--- src/rtl/fb_pkg.sv ---
// Shared framebuffer geometry, tile constants and tile_reader state encoding.
package fb_pkg;

  localparam int unsigned X_W = 8;
  localparam int unsigned Y_W = 7;
  localparam int unsigned C_W = 3;

  localparam int unsigned SCREEN_W = 160;
  localparam int unsigned SCREEN_H = 120;

  localparam int unsigned TILE_DIM    = 4;
  localparam int unsigned TILE_PIXELS = TILE_DIM * TILE_DIM;
  localparam int unsigned IDX_W       = 4;
  localparam int unsigned CNT_W       = 5;

  localparam logic [1:0] ST_IDLE  = 2'd0;
  localparam logic [1:0] ST_READ  = 2'd1;
  localparam logic [1:0] ST_DRAIN = 2'd2;
  localparam logic [1:0] ST_DONE  = 2'd3;

  typedef enum logic [1:0] {
    StIdle  = ST_IDLE,
    StRead  = ST_READ,
    StDrain = ST_DRAIN,
    StDone  = ST_DONE
  } state_e;

endpackage

--- src/rtl/tile_addr_counter.sv ---
// Pixel index within a 4x4 tile; x varies in idx[1:0], y in idx[3:2].
module tile_addr_counter
  import fb_pkg::*;
(
  input  logic             clock,
  input  logic             reset,
  input  logic             clear,
  input  logic             enable,
  output logic [IDX_W-1:0] idx,
  output logic             last
);

  logic [IDX_W-1:0] idx_q;

  always_ff @(posedge clock or posedge reset) begin
    if (reset) begin
      idx_q <= '0;
    end else if (clear) begin
      idx_q <= '0;
    end else if (enable) begin
      idx_q <= idx_q + IDX_W'(1);
    end
  end

  assign idx  = idx_q;
  assign last = (idx_q == IDX_W'(TILE_PIXELS - 1));

endmodule

--- src/rtl/tile_reader.sv ---
// Reads a 4x4 framebuffer tile, counts key-colour matches and detects uniformity.
// Optional per-colour histogram enabled by defining TILE_READER_HIST_EN.
module tile_reader #(
  parameter int unsigned X_W = fb_pkg::X_W,
  parameter int unsigned Y_W = fb_pkg::Y_W,
  parameter int unsigned C_W = fb_pkg::C_W
) (
  input  logic                   clock,
  input  logic                   reset,
  input  logic                   start,
  input  logic [X_W-1:0]         x_base,
  input  logic [Y_W-1:0]         y_base,
  input  logic [C_W-1:0]         key_colour,
  output logic                   rd_en,
  output logic [X_W-1:0]         rd_x,
  output logic [Y_W-1:0]         rd_y,
  input  logic [C_W-1:0]         rd_data,
  output logic                   busy,
  output logic                   done,
  output logic [fb_pkg::CNT_W-1:0] match_count,
  output logic                   uniform
`ifdef TILE_READER_HIST_EN
  ,
  input  logic [C_W-1:0]         hist_sel,
  output logic [fb_pkg::CNT_W-1:0] hist_count
`endif
);

  import fb_pkg::*;

  state_e           state_q, state_d;
  logic             accept, cnt_en, last;
  logic [IDX_W-1:0] idx;

  logic [X_W-1:0]   base_x_q;
  logic [Y_W-1:0]   base_y_q;
  logic [C_W-1:0]   key_q, ref_q;
  logic             ref_valid_q, valid_q, uniform_q;
  logic [CNT_W-1:0] match_q;

  always_comb begin
    state_d = state_q;
    accept  = 1'b0;
    cnt_en  = 1'b0;
    unique case (state_q)
      StIdle: begin
        if (start) begin
          state_d = StRead;
          accept  = 1'b1;
        end
      end
      StRead: begin
        if (last) state_d = StDrain;
        else      cnt_en  = 1'b1;
      end
      StDrain: state_d = StDone;
      StDone:  state_d = StIdle;
      default: state_d = StIdle;
    endcase
  end

  always_ff @(posedge clock or posedge reset) begin
    if (reset) state_q <= StIdle;
    else       state_q <= state_d;
  end

  // idx stays at 15 after the last issue so rd_x/rd_y hold outside READ.
  tile_addr_counter u_idx (
    .clock  (clock),
    .reset  (reset),
    .clear  (accept),
    .enable (cnt_en),
    .idx    (idx),
    .last   (last)
  );

  assign rd_en = (state_q == StRead);
  assign rd_x  = base_x_q + {{(X_W-2){1'b0}}, idx[1:0]};
  assign rd_y  = base_y_q + {{(Y_W-2){1'b0}}, idx[3:2]};
  assign busy  = (state_q != StIdle);
  assign done  = (state_q == StDone);

  always_ff @(posedge clock or posedge reset) begin
    if (reset) begin
      base_x_q <= '0;
      base_y_q <= '0;
      key_q    <= '0;
    end else if (accept) begin
      base_x_q <= x_base;
      base_y_q <= y_base;
      key_q    <= key_colour;
    end
  end

  // Read data returns one cycle after the strobe.
  always_ff @(posedge clock or posedge reset) begin
    if (reset) valid_q <= 1'b0;
    else       valid_q <= rd_en;
  end

  always_ff @(posedge clock or posedge reset) begin
    if (reset) begin
      match_q     <= '0;
      uniform_q   <= 1'b0;
      ref_q       <= '0;
      ref_valid_q <= 1'b0;
    end else if (accept) begin
      match_q     <= '0;
      uniform_q   <= 1'b1;
      ref_q       <= '0;
      ref_valid_q <= 1'b0;
    end else if (valid_q) begin
      if (rd_data == key_q) match_q <= match_q + CNT_W'(1);
      if (!ref_valid_q) begin
        ref_q       <= rd_data;
        ref_valid_q <= 1'b1;
      end else if (rd_data != ref_q) begin
        uniform_q <= 1'b0;
      end
    end
  end

  assign match_count = match_q;
  assign uniform     = uniform_q;

`ifdef TILE_READER_HIST_EN
  localparam int unsigned NBINS = 1 << C_W;

  logic [CNT_W-1:0] bins_q [NBINS];

  always_ff @(posedge clock or posedge reset) begin
    if (reset) begin
      for (int i = 0; i < NBINS; i++) bins_q[i] <= '0;
    end else if (accept) begin
      for (int i = 0; i < NBINS; i++) bins_q[i] <= '0;
    end else if (valid_q) begin
      bins_q[rd_data] <= bins_q[rd_data] + CNT_W'(1);
    end
  end

  assign hist_count = bins_q[hist_sel];
`endif

endmodule

--- config.mk ---
export PLATFORM = ihp-sg13g2
export DESIGN_NAME = tile_reader
export DESIGN_NICKNAME = d
export VERILOG_FILES = /design/src/rtl/fb_pkg.sv /design/src/rtl/tile_addr_counter.sv /design/src/rtl/tile_reader.sv
export SDC_FILE = /design/constraint.sdc
export NUM_CORES = 1
export LEC_CHECK = 0
export ABC_AREA = 0
export BUFFER_PORTS_ARGS = -buffer_cell sg13g2_buf_2
export CORE_MARGIN = 20
export CORE_UTILIZATION = 35
export DETAILED_ROUTE_END_ITERATION = 12
export PLACE_DENSITY = 0.68
export SETUP_SLACK_MARGIN = 0.4
export SYNTH_ARGS = -nofsm -noshare
export SYNTH_HDL_FRONTEND = slang
export SYNTH_SLANG_ARGS = --single-unit
--- constraint.sdc ---
create_clock -name clock -period 2.1 [get_ports clock]
set_clock_uncertainty 0.1 [all_clocks]
set_input_delay 0.42 -clock clock [delete_from_list [all_inputs] [get_ports clock]]
set_output_delay 0.42 -clock clock [all_outputs]
set_load 0.01 [all_outputs]
==> results.py, run 1 <==
metrics = {
    "synthesis": {
        "synth_top_cell_area_share_pct": 54.00,
        "syn_area_mm2": 0.003175,
        "number_of_warnings_reported_in_the_yosys_synthesis_log": 1,
        "synth_area_per_cell_um2": 20.10,
        "post-synth-top-area-cell": "dfrbpq_1",
        "synth.lib_cells_used.distinct": 25,
        "synth.yosys.seq_area_share_pct": 54.00,
        "syn_nets": 182,
        "syn-instance-count": 158,
        "synth_area_leaders": "dfrbpq_1 54%, mux2_1 11%, xnor2_1 8.2%, xor2_1 5.0%, nand2_1 3.2%",
        "synth-seq-cells": 35,
    },
    "sta": {
        "clock.fmax_mhz": 627.9,
        "final.hold.worst_slack_ns": 0.2180,
        "setup-violations-final": 0,
        "maxSlewHeadroom_pct": 90.69,
        "tns_ns": 0,
        "layout_min_cycle_time_ns": 1.593,
        "tightestPinTransition_ns": 0.2334,
        "hold_viol_final": 0,
        "fanout_violations": 0,
        "report.final.slew_viol_count": 0,
        "period_share_pct": 75.84,
        "grt_setup_unrepaired": "false",
    },
    "run": {
        "max_cap_viol_count": 0,
    },
    "clock_tree": {
        "cts.sinks": 35,
        "cts_hold_buffers": 0,
        "cts_tree": "done",
        "cts.reportedPaths.clkPinSlew_ns": 0.04,
        "ctsRootBufferMaster": "buf_4",
        "max-clock-path-buffers": 2,
        "clock_latency_of_the_later_clocked_register_in_the_worst_skew_pair_ns": 0.23,
        "cts-htree-levels": 3,
        "cts_inserted_buffers": 9,
    },
    "power": {
        "p_leak_uw": 0.3180,
        "ir_worst_vdd_mv": 4.076,
        "power_density_of_the_placed_cells_mw_per_mm2": 716.5,
        "fin_total_pwr_uw": 2713,
    },
    "floorplanning": {
        "floorplan.die.width_um": 135.2,
        "rows": 24,
        "die-area_mm2": 0.01829,
        "floorplan_core_area_mm2": 0.008622,
        "pin_count": 48,
        "start_util_pct": 36.83,
        "tapcell.inserted": 0,
        "dieHeight_um": 135.2,
    },
    "drt": {
        "route.vias.total": 1253,
        "detail_route.vias_per_cell": 5.569,
        "drt_drc_violations_left": 0,
        "routed_wire_length_per_instance_um": 25.51,
        "dr.pass1.iters": 4,
        "detail_route.wirelength_mm": 5.739,
        "initialDrtViolationCount": 40,
        "antenna_left": 0,
    },
    "critical_path": {
        "crit_path_end_kind": "output port",
        "cp_cell_sequence": "a22oi_1 -> nor3_2 -> buf_1 -> nand2_1 -> xnor2_1 -> buf_2",
        "worst_path_max_delay_cell": "dfrbpq_2",
        "largest_fanout_on_the_critical_path": 8,
        "worst-setup-path-type": "flop to output port",
        "timing.critical_path.slowest_cell_delay_ns": 0.24,
        "startpoint_type": "flop",
        "critPathArrivalTime_ns": 1.07,
        "worst-endpoint-required_ns": 1.58,
    },
    "global_route": {
        "grt_pass1_vias": 1365,
        "grt_first_pass_wirelength_mm": 8.604,
        "overall_global_routing_resource_usage_pct": 4.535,
        "gr-total-overflow": 0,
        "antenna_found_initial": 0,
        "largest_net_degree_at_the_start_of_global_routing": 9,
    },
    "final_layout": {
        "share_of_post_route_cells_with_drive_strength_above_1_pct": 28.89,
        "fill_cells": 535,
        "antenna_cells_inserted": 0,
        "flow.area_growth_from_synthesis_pct": 19.26,
        "post-route-util_pct": 43.92,
        "multi_input_logic_area_mm2": 0.001374,
        "layout.area.seq_mm2": 0.001722,
        "final_nets": 246,
    },
    "run_status": {
        "status": "finished, final reports clean",
    },
    "placement": {
        "place_congestion": 0.5125,
        "detailedPlacementHpwl_mm": 4.605,
        "buffer_ports.inserted": 47,
    },
    "min_path": {
        "min-delay-path-class": "flop to flop",
    },
}
==> power breakdown <==
part / switching [uW] / internal, uW
combinational: 401 / 483
clock: 153 / 164
sequential: 192 / 1320
total: 746 / 1970
==> Yosys cell counts <==
library cell and instances:
a21o_1 1, a21oi_1 5, a221oi_1 2, a22oi_1 2, and2_1 4, and4_1 3, buf_2 1, buf_4 2
buf_8 1, dfrbpq_1 35, inv_1 6, mux2_1 19, nand2_1 14, nand2b_1 4, nand3_1 6, nand4_1 5
nor2_1 11, nor2_2 1, nor2b_1 1, nor2b_2 1, nor3_1 2, nor3_2 1, o21ai_1 2, xnor2_1 18
xor2_1 11
==> cells by family (layout without fill, tap and decap cells) <==
kind of cell | count (synthesis) | after routing | share of synthesized area [%]
and+or+nand+nor | 53 | 53 | 14.91
DFF | 35 | 35 | 54.00
xor gates and xnor gates | 29 | 29 | 13.26
muxes | 19 | 19 | 10.86
AOI/OAI and AO/OA | 12 | 12 | 3.998
buffers and inverters | 10 | 77 | 2.971
==> worst max-delay path, delay by kind of cell, from the launching register on <==
| family | cells | cell delay, ns |
|---|---|---|
| AO/OA/AOI/OAI | 1 | 0.12 |
| XOR/XNOR | 1 | 0.10 |
| buffers and inverters | 2 | 0.20 |
| flip-flops | 1 | 0.24 |
| AND/OR/NAND/NOR | 2 | 0.19 |
==> worst paths after layout <==
check / startpoint / endpoint / slack, ns / cells past startpoint
max: u_idx.idx[0] / rd_x[5] / 0.51 / 6
min: uniform / uniform / 0.22 / 1
max reg2reg: state_q[1] / base_y_q[2] / 0.87 / 4
min reg2reg: uniform / uniform / 0.22 / 1
max in group asynchronous: reset / valid_q / 1.06 / 4
min in group asynchronous: reset / uniform / 0.44 / 2
==> layout by cell type (no fill, tap or decap) <==
cell,count
mux2_1,19
dfrbpq_1,31
a22oi_1,2
and2_1,4
nor2_1,11
xnor2_1,18
buf_4,9
buf_2,48
o21ai_1,2
and4_1,3
buf_1,9
nor2b_1,1
nand2b_1,4
dfrbpq_2,4
a21o_1,1
nor3_2,2
nor3_1,1
nor2b_2,1
nor2_2,1
nand4_1,5
inv_1,11
nand2_1,14
a21oi_1,5
nand3_1,6
xor2_1,11
a221oi_1,2
==> repair_timing <==
item,4_1_cts,5_1_grt
endpoints found under the setup margin,2,3
pin swaps,0,1
gates resized for setup,2,3
setup buffers,0,1
==> through the flow <==
stage	cell area (um2)	worst slack (ns)	cells
3_5_place_dp	3607	0.6385	210
5_1_grt	3787	0.4211	225
3_3_place_gp	3607	0.6834	210
6_report	3787	0.5073	225
4_1_cts	3774	0.4150	224
2_1_floorplan	3175	0.7647	158
==> routing by layer <==
metal,up-vias,routed length [um],track usage [%]
Metal2,551,2985,10.59
Metal1,696,-,-
Metal4,0,10,0
Metal3,6,2744,7.849
Metal5,-,0,0
==> state kept, by name, summed over array words and instances, names as in the netlist <==
name / count
key_q: 3
base_y_q: 7
ref_q: 3
uniform: 1
match_count: 5
valid_q: 1
u_idx.idx: 4
ref_valid_q: 1
state_q: 2
base_x_q: 8
==> cell type report <==
cell class | instances | share of cell area, %
flip-flops and latches | 35 | 45.47
clock buffers | 9 | 3.450
inverters | 6 | 0.8625
multi-input cells | 113 | 36.27
repair buffers | 57 | 13.22
clock inverters | 5 | 0.7187
(Power assumes the default switching activity.)
==> run 2: changes to the inputs <==
--- a/config.mk
+++ b/config.mk
@@ -5,7 +5,7 @@
 export SDC_FILE = /design/constraint.sdc
 export NUM_CORES = 1
 export LEC_CHECK = 0
-export ABC_AREA = 0
+export ABC_AREA = 1
 export BUFFER_PORTS_ARGS = -buffer_cell sg13g2_buf_2
 export CORE_MARGIN = 20
 export CORE_UTILIZATION = 35
==> constraint.sdc (replaced) <==
create_clock -name clock -period 1.55 [get_ports clock]
set_clock_uncertainty 0.1 [all_clocks]
set_input_delay 0.31 -clock clock [delete_from_list [all_inputs] [get_ports clock]]
set_output_delay 0.31 -clock clock [all_outputs]
set_load 0.01 [all_outputs]
==> run 2 against run 1 <==
Compared with the run above:
- the flow now finishes with violations (setup timing)
- die area is 1.5% lower
- clock power grew 45%
- sequential share of layout area shrank 3.0 points
- utilization up 4.0 points
- critical path depth is 1 higher
- global-route usage grew 0.22 points
- register-to-register slack worse by 0.39 ns
- count of clock-buffer cells in the layout grew 2
- synthesized cell count up 13%
- non-clock buffer count increased by 29
- setup slack got worse by 0.56 ns
- critical path type unchanged
- largest cell class unchanged
- largest power group unchanged
==> results.py, run 2 <==
metrics = {
    "critical_path": {
        "startpoint_type": "flop",
        "worst-endpoint-required_ns": 1.14,
        "cp_top_family": "simple AND/OR/NAND/NOR gates",
        "cp_cell_sequence": "nor2_2 -> o21ai_1 -> nand3_1 -> buf_1 -> nor3_2 -> xor2_1 -> buf_2",
        "worst_path_max_delay_cell": "dfrbpq_2",
        "crit_path_end_kind": "output port",
        "worst-setup-path-type": "flop to output port",
        "crit_buf_inv": 2,
        "critPathArrivalTime_ns": 1.20,
        "largest_fanout_on_the_critical_path": 3,
        "timing.critical_path.slowest_cell_delay_ns": 0.21,
    },
    "final_layout": {
        "most-common-layout-cells": "53 x buf_2, 31 x buf_1, 27 x inv_1, 27 x dfrbpq_1",
        "flow.area_growth_from_synthesis_pct": 31.00,
        "antenna_cells_inserted": 0,
        "final_nets": 297,
        "share_of_post_route_cells_with_drive_strength_above_1_pct": 32.37,
        "largest_register": "base_x_q",
        "instances_no_fill": 278,
        "design_area_mm2": 0.004072,
        "max_ffs_per_register": 8,
        "final_common_cell": "buf_2",
    },
    "floorplanning": {
        "start_util_pct": 36.60,
        "pin_count": 48,
        "floorplan.die.width_um": 134.2,
        "die-area_mm2": 0.01802,
        "dieHeight_um": 134.2,
        "rows": 24,
        "tapcell.inserted": 0,
        "floorplan_core_area_mm2": 0.008491,
    },
    "synthesis": {
        "synth-main-ff-cell": "dfrbpq_1",
        "post_synth_most_frequent_cells": "35 x dfrbpq_1, 23 x inv_1, 18 x nor2_1",
        "number_of_warnings_reported_in_the_yosys_synthesis_log": 1,
        "synth_compound_gate_area_share_pct": 8.581,
        "synthXorXnorAreaFrac_pct": 8.873,
        "synth.yosys.seq_area_share_pct": 55.17,
        "syn-instance-count": 179,
        "syn_area_mm2": 0.003108,
        "most_repeated_cell_in_the_gate_level_netlist_after_synthesis": "dfrbpq_1",
        "main_combinational_cell_family_by_area_after_synthesis": "simple AND/OR/NAND/NOR gates",
        "synth_top_cell_area_share_pct": 55.17,
        "synth_area_leaders": "dfrbpq_1 55%, mux2_1 7.0%, xnor2_1 6.5%, a21oi_1 4.4%, nor2_1 4.2%",
        "post-synth-top-area-cell": "dfrbpq_1",
        "synth_area_per_cell_um2": 17.36,
        "synth-seq-cells": 35,
        "syn_nets": 203,
        "synth.lib_cells_used.distinct": 21,
        "post_synth_and_or_nand_nor_area_fraction_pct": 15.59,
        "post_synth_mux_area_share_pct": 7.005,
    },
    "sta": {
        "setup-violations-final": 2,
        "grt_setup_unrepaired": "true",
        "fanout_violations": 0,
        "layout_min_cycle_time_ns": 1.607,
        "tightestPinTransition_ns": 0.2492,
        "maxSlewHeadroom_pct": 90.06,
        "hold_viol_final": 0,
        "report.final.slew_viol_count": 0,
        "worst_slack_ns": -0.05719,
        "clock.fmax_mhz": 622.2,
        "period_share_pct": 103.7,
    },
    "run_status": {
        "status": "finished with violations",
        "failed_checks": "setup timing",
    },
    "clock_tree": {
        "cts.reportedPaths.clkPinSlew_ns": 0.04,
        "cts.sinks": 35,
        "cts_hold_buffers": 0,
        "cts-htree-levels": 3,
        "cts_tree": "done",
        "cts_inserted_buffers": 9,
        "max-clock-path-buffers": 2,
        "clock_latency_of_the_later_clocked_register_in_the_worst_skew_pair_ns": 0.23,
        "ctsRootBufferMaster": "buf_4",
    },
    "power": {
        "p_leak_uw": 0.2916,
        "total_switching_power_uw": 1124,
        "combPwrFrac_pct": 37.4,
        "power_density_of_the_placed_cells_mw_per_mm2": 974.3,
        "p_int_uw": 2843,
        "share_of_total_power_in_sequential_cells_pct": 51.0,
        "power.share.switching_pct": 28.33,
        "power_frac_clock_pct": 11.6,
        "ir_worst_vdd_mv": 9.939,
    },
    "drt": {
        "routed_wire_length_per_instance_um": 21.50,
        "drt_drc_violations_left": 0,
        "detail_route.vias_per_cell": 4.982,
        "initialDrtViolationCount": 37,
        "wl_metal3_mm": 2.679,
        "detail_route.wirelength.metal2_mm": 3.278,
        "route.vias.total": 1385,
        "antenna_left": 0,
        "dr.pass1.iters": 3,
        "route.metal4.wl_um": 18,
        "detail_route.wirelength_mm": 5.976,
    },
    "placement": {
        "post-place-cells": 234,
        "place_congestion": 0.5065,
        "detailedPlacementHpwl_mm": 4.388,
        "post_place_cell_area_mm2": 0.003643,
        "buffer_ports.inserted": 47,
    },
    "global_route": {
        "overall_global_routing_resource_usage_pct": 4.755,
        "gr-total-overflow": 0,
        "grt_pass1_vias": 1504,
        "grt_first_pass_wirelength_mm": 9.050,
        "antenna_found_initial": 0,
        "largest_net_degree_at_the_start_of_global_routing": 9,
    },
    "min_path": {
        "min-delay-path-class": "input port to flop",
    },
    "run": {
        "max_cap_viol_count": 0,
    },
}
==> run 2: cell types whose count changed after synthesis, sizes merged, moves of 3 or more <==
cell / change
mux2: -7
nor2: +6
nand2: +4
nor2b: +4
o21ai: +11
xor2: -6
and4: -3
xnor2: -4
nand4: -4
a21oi: +10
nand2b: -4
inv: +17
and2: -3
==> run 2: worst paths after layout <==
check	cells after the start	endpoint	slack, ns	startpoint
setup / recovery	7	rd_x[6]	-0.06	u_idx.idx[1]
hold / removal	3	base_x_q[4]	0.16	x_base[4]
setup reg to reg	5	match_count[1]	0.48	key_q[0]
hold reg to reg	2	base_x_q[7]	0.21	base_x_q[7]
max in group asynchronous	3	base_x_q[5]	0.79	reset
min in group asynchronous	2	valid_q	0.23	reset
==> run 2: per-stage QoR <==
step	setup WS, ns	setup TNS [ns]	utilization, %	total power [uW]	hold slack, ns
global route	-0.1802	-0.7550	47.95	4224	0.1483
global placement	0.1568	0	42.91	3312	0.1973
finish	-0.05719	-0.1088	47.95	3967	0.1577
detailed placement	0.1146	0	42.91	3340	0.2041
floorplan	0.2410	0	-	2791	0.1798
CTS	-0.01203	-0.01289	46.77	3919	0.1516
==> run 2: metal layers <==
metal / global-route usage [%] / share of wire (%)
Metal3: 7.842 / 45
Metal5: 0 / 0
Metal4: 0 / 0.30
Metal2: 11.64 / 55
==> run 2: final cells by class <==
class / count / area, um2
clock inverter: 5 / 27.22
fill: 539 / 4420
inverter: 23 / 127.0
clock buffer: 11 / 145.2
timing repair buffer: 86 / 749.3
multi-input combinational: 118 / 1294
sequential: 35 / 1729
==> run 2: kinds of logic after synthesis <==
group | after synthesis
simple gates | 58
xor+xnor | 19
compound gates | 29
mux | 12
buf+inv | 26
flops | 35
==> run 2: worst reg2reg max path: stages (launching register included) <==
cell      delay, ns
dfrbpq_1       0.20
xnor2_1        0.10
nand4_1        0.24
nor2_1         0.18
o21ai_1        0.09
nor2b_1        0.06
==> run 2: repair_timing <==
| item | in CTS | in global routing |
|---|---|---|
| gates resized for setup | 11 | 7 |
| setup endpoints to repair | 34 | 20 |
| setup buffers | 17 | 11 |
| pin swaps | 15 | 11 |
| cloned | 0 | 0 |
==> run 2: power groups by stage <==
| stage | sequential (uW) | combinational, uW | clock, uW |
|---|---|---|---|
| after floorplan | 2020 | 775 | 0 |
| after CTS | 2020 | 1420 | 472 |
| final | 2020 | 1480 | 460 |
| after global routing | 2060 | 1650 | 514 |
| after detailed placement | 2050 | 1290 | 0 |
| after global placement | 2040 | 1270 | 0 |
==> run 3: changes to the inputs <==
--- a/config.mk
+++ b/config.mk
@@ -10,7 +10,7 @@
 export CORE_MARGIN = 20
 export CORE_UTILIZATION = 35
 export DETAILED_ROUTE_END_ITERATION = 12
-export PLACE_DENSITY = 0.68
+export GPL_ROUTABILITY_DRIVEN = 0
 export SETUP_SLACK_MARGIN = 0.4
 export SYNTH_ARGS = -nofsm -noshare
 export SYNTH_HDL_FRONTEND = slang
==> run 3 against run 2 <==
Compared with the run above:
- design area rose by 0.31%
- setup slack better by 0.047 ns
- sequential share of layout area shrank 0.087 points
- wire length is 3.6% lower
- maximum frequency increased by 3.0%
- highest routed layer unchanged
- first-iteration DRC count decreased by 22%
- power grew 0.27%
- worst hold slack got worse by 0.0017 ns
- sequential power about the same
- the run still ends with setup timing unresolved
- via count is 0.65% lower
==> results.py, run 3 (same netlist as run 2, synthesis figures left out) <==
metrics = {
    "run_status": {
        "status": "finished with violations",
        "failed_checks": "setup timing",
    },
    "global_route": {
        "gr-total-overflow": 0,
        "antenna_found_initial": 0,
        "busiest_layer": "Metal2",
        "gr-usage-metal2_pct": 10.71,
        "grt_pass1_vias": 1422,
        "grt_first_pass_wirelength_mm": 8.438,
        "largest_net_degree_at_the_start_of_global_routing": 9,
        "grtUsagemetal3_pct": 7.564,
        "overall_global_routing_resource_usage_pct": 4.474,
        "use_metal4_pct": 0,
    },
    "sta": {
        "report.final.slew_viol_count": 0,
        "hold_viol_final": 0,
        "tightestPinTransition_ns": 0.2361,
        "setup-violations-final": 1,
        "clock.fmax_mhz": 641.1,
        "maxSlewHeadroom_pct": 90.59,
        "worst_slack_ns": -0.009812,
        "layout_min_cycle_time_ns": 1.560,
        "period_share_pct": 100.6,
        "fanout_violations": 0,
        "grt_setup_unrepaired": "true",
    },
    "power": {
        "power_density_of_the_placed_cells_mw_per_mm2": 973.9,
        "combPwrFrac_pct": 37.5,
        "power_frac_clock_pct": 11.5,
        "total_switching_power_uw": 1098,
        "share_of_total_power_in_sequential_cells_pct": 51.0,
        "fin_total_pwr_uw": 3977,
        "power.share.switching_pct": 27.60,
        "p_int_uw": 2879,
        "ir_worst_vdd_mv": 6.945,
        "p_leak_uw": 0.2973,
    },
    "min_path": {
        "timing.hold.worst.start": "x_base[4]",
        "holdPathStages": 3,
        "min-delay-path-class": "input port to flop",
        "worst_hold_path.endpoint": "base_x_q[4]",
    },
    "placement": {
        "buffer_ports.inserted": 47,
        "preCtsSetupSlack_ns": 0.1373,
        "detailedPlacementHpwl_mm": 4.350,
    },
    "final_layout": {
        "largest_register": "base_x_q",
        "final_common_cell": "buf_2",
        "flow.area_growth_from_synthesis_pct": 31.41,
        "layout.area.seq_mm2": 0.001731,
        "share_of_post_route_cells_with_drive_strength_above_1_pct": 35.06,
        "antenna_cells_inserted": 0,
        "final_nets": 290,
        "multi_input_logic_area_mm2": 0.001288,
        "max_ffs_per_register": 8,
        "most-common-layout-cells": "54 x buf_2, 27 x inv_1, 26 x dfrbpq_1, 19 x buf_1, 15 x a21oi_1",
        "fill_cells": 516,
    },
    "critical_path": {
        "worst_path_max_delay_cell": "dfrbpq_2",
        "r2r-end": "match_count[1]",
        "r2r.worst_path.cells": 5,
        "timing.critical_path.slowest_cell_delay_ns": 0.21,
        "critPathArrivalTime_ns": 1.15,
        "worst-endpoint-required_ns": 1.14,
        "cp_cell_sequence": "nor2_2 -> o21ai_1 -> nand3_1 -> buf_4 -> nor3_2 -> nand3_1 -> nand2_1 -> buf_2",
        "crit_path_end_kind": "output port",
        "regToRegSetupSlack_ns": 0.51,
        "cell_mode_on_critical_path": "nand3_1",
        "crit_buf_inv": 2,
        "r2r-start": "key_q[0]",
        "largest_fanout_on_the_critical_path": 3,
        "cp_top_family": "simple AND/OR/NAND/NOR gates",
        "startpoint_type": "flop",
        "worst-setup-path-type": "flop to output port",
    },
    "drt": {
        "antenna_left": 0,
        "initialDrtViolationCount": 29,
        "detail_route.vias_per_cell": 5.077,
        "detail_route.wirelength_mm": 5.761,
        "dr.pass1.iters": 4,
        "routed_wire_length_per_instance_um": 21.26,
        "drt_drc_violations_left": 0,
        "route.vias.total": 1376,
    },
    "clock_tree": {
        "cts_tree": "done",
        "cts-htree-levels": 3,
        "cts_hold_buffers": 0,
        "max-clock-path-buffers": 2,
        "ctsRootBufferMaster": "buf_4",
        "cts.sinks": 35,
        "cts.reportedPaths.clkPinSlew_ns": 0.04,
        "cts_inserted_buffers": 9,
        "clock_latency_of_the_later_clocked_register_in_the_worst_skew_pair_ns": 0.23,
    },
    "floorplanning": {
        "tapcell.inserted": 0,
        "die-area_mm2": 0.01802,
        "rows": 24,
        "floorplan_core_area_mm2": 0.008491,
        "start_util_pct": 36.60,
        "dieHeight_um": 134.2,
        "floorplan.die.width_um": 134.2,
        "pin_count": 48,
    },
    "run": {
        "max_cap_viol_count": 0,
    },
}
==> run 3: metal layers <==
metal   routed length, um  part of all wire [%]
Metal2               3075                    53
Metal3               2652                    46
Metal5                  0                     0
Metal4                 34                  0.59
==> run 3: worst register-to-register path, stage by stage (launching register included) <==
cell      delay, ns
dfrbpq_1       0.19
xnor2_1        0.10
nand4_1        0.23
nor2_1         0.17
nand2_1        0.08
nor2b_1        0.08
==> run 3: worst max-delay path by stage <==
stage / from / endpoint / slack, ns / cells after the start
detailed placement: u_idx.idx[0] / rd_x[7] / 0.14 / 7
global route: u_idx.idx[1] / rd_x[7] / -0.12 / 8
CTS: u_idx.idx[0] / rd_x[7] / -0.03 / 8
global placement: u_idx.idx[0] / rd_x[7] / 0.16 / 7
finish: u_idx.idx[1] / rd_x[7] / -0.01 / 8
floorplan: u_idx.idx[0] / rd_x[6] / 0.24 / 5
==> run 3: power by group through the flow <==
stage	logic [uW]	registers (uW)	clock network (uW)
3_5_place_dp	1270	2050	0
6_report	1490	2030	457
3_3_place_gp	1260	2040	0
2_1_floorplan	775	2020	0
5_1_grt	1650	2060	506
4_1_cts	1420	2020	468
==> run 3: per-stage QoR <==
step | cells | hold WS, ns | TNS [ns] | instance area, um2 | util [%]
3_3_place_gp | 235 | 0.1985 | 0 | 3642 | 42.88
2_1_floorplan | 179 | 0.1798 | 0 | 3132 | -
4_1_cts | 267 | 0.1505 | -0.05371 | 3977 | 46.84
6_report | 271 | 0.1560 | -0.009812 | 4084 | 48.10
3_5_place_dp | 235 | 0.2030 | 0 | 3642 | 42.88
5_1_grt | 271 | 0.1447 | -0.5379 | 4084 | 48.10
==> run 3: area by class of cell <==
cell class | count | share of cell area (%)
Inverter | 23 | 3.110
Multi-Input combinational cell | 118 | 31.54
Timing Repair Buffer | 79 | 18.75
Sequential cell | 35 | 42.38
Clock buffer | 11 | 3.554
Clock inverter | 5 | 0.6664
==> run 3: timing repair <==
action | 4_1_cts | 5_1_grt
resized for setup | 10 | 14
pin swaps | 15 | 10
setup buffers | 16 | 4
endpoints found under the setup margin | 31 | 18
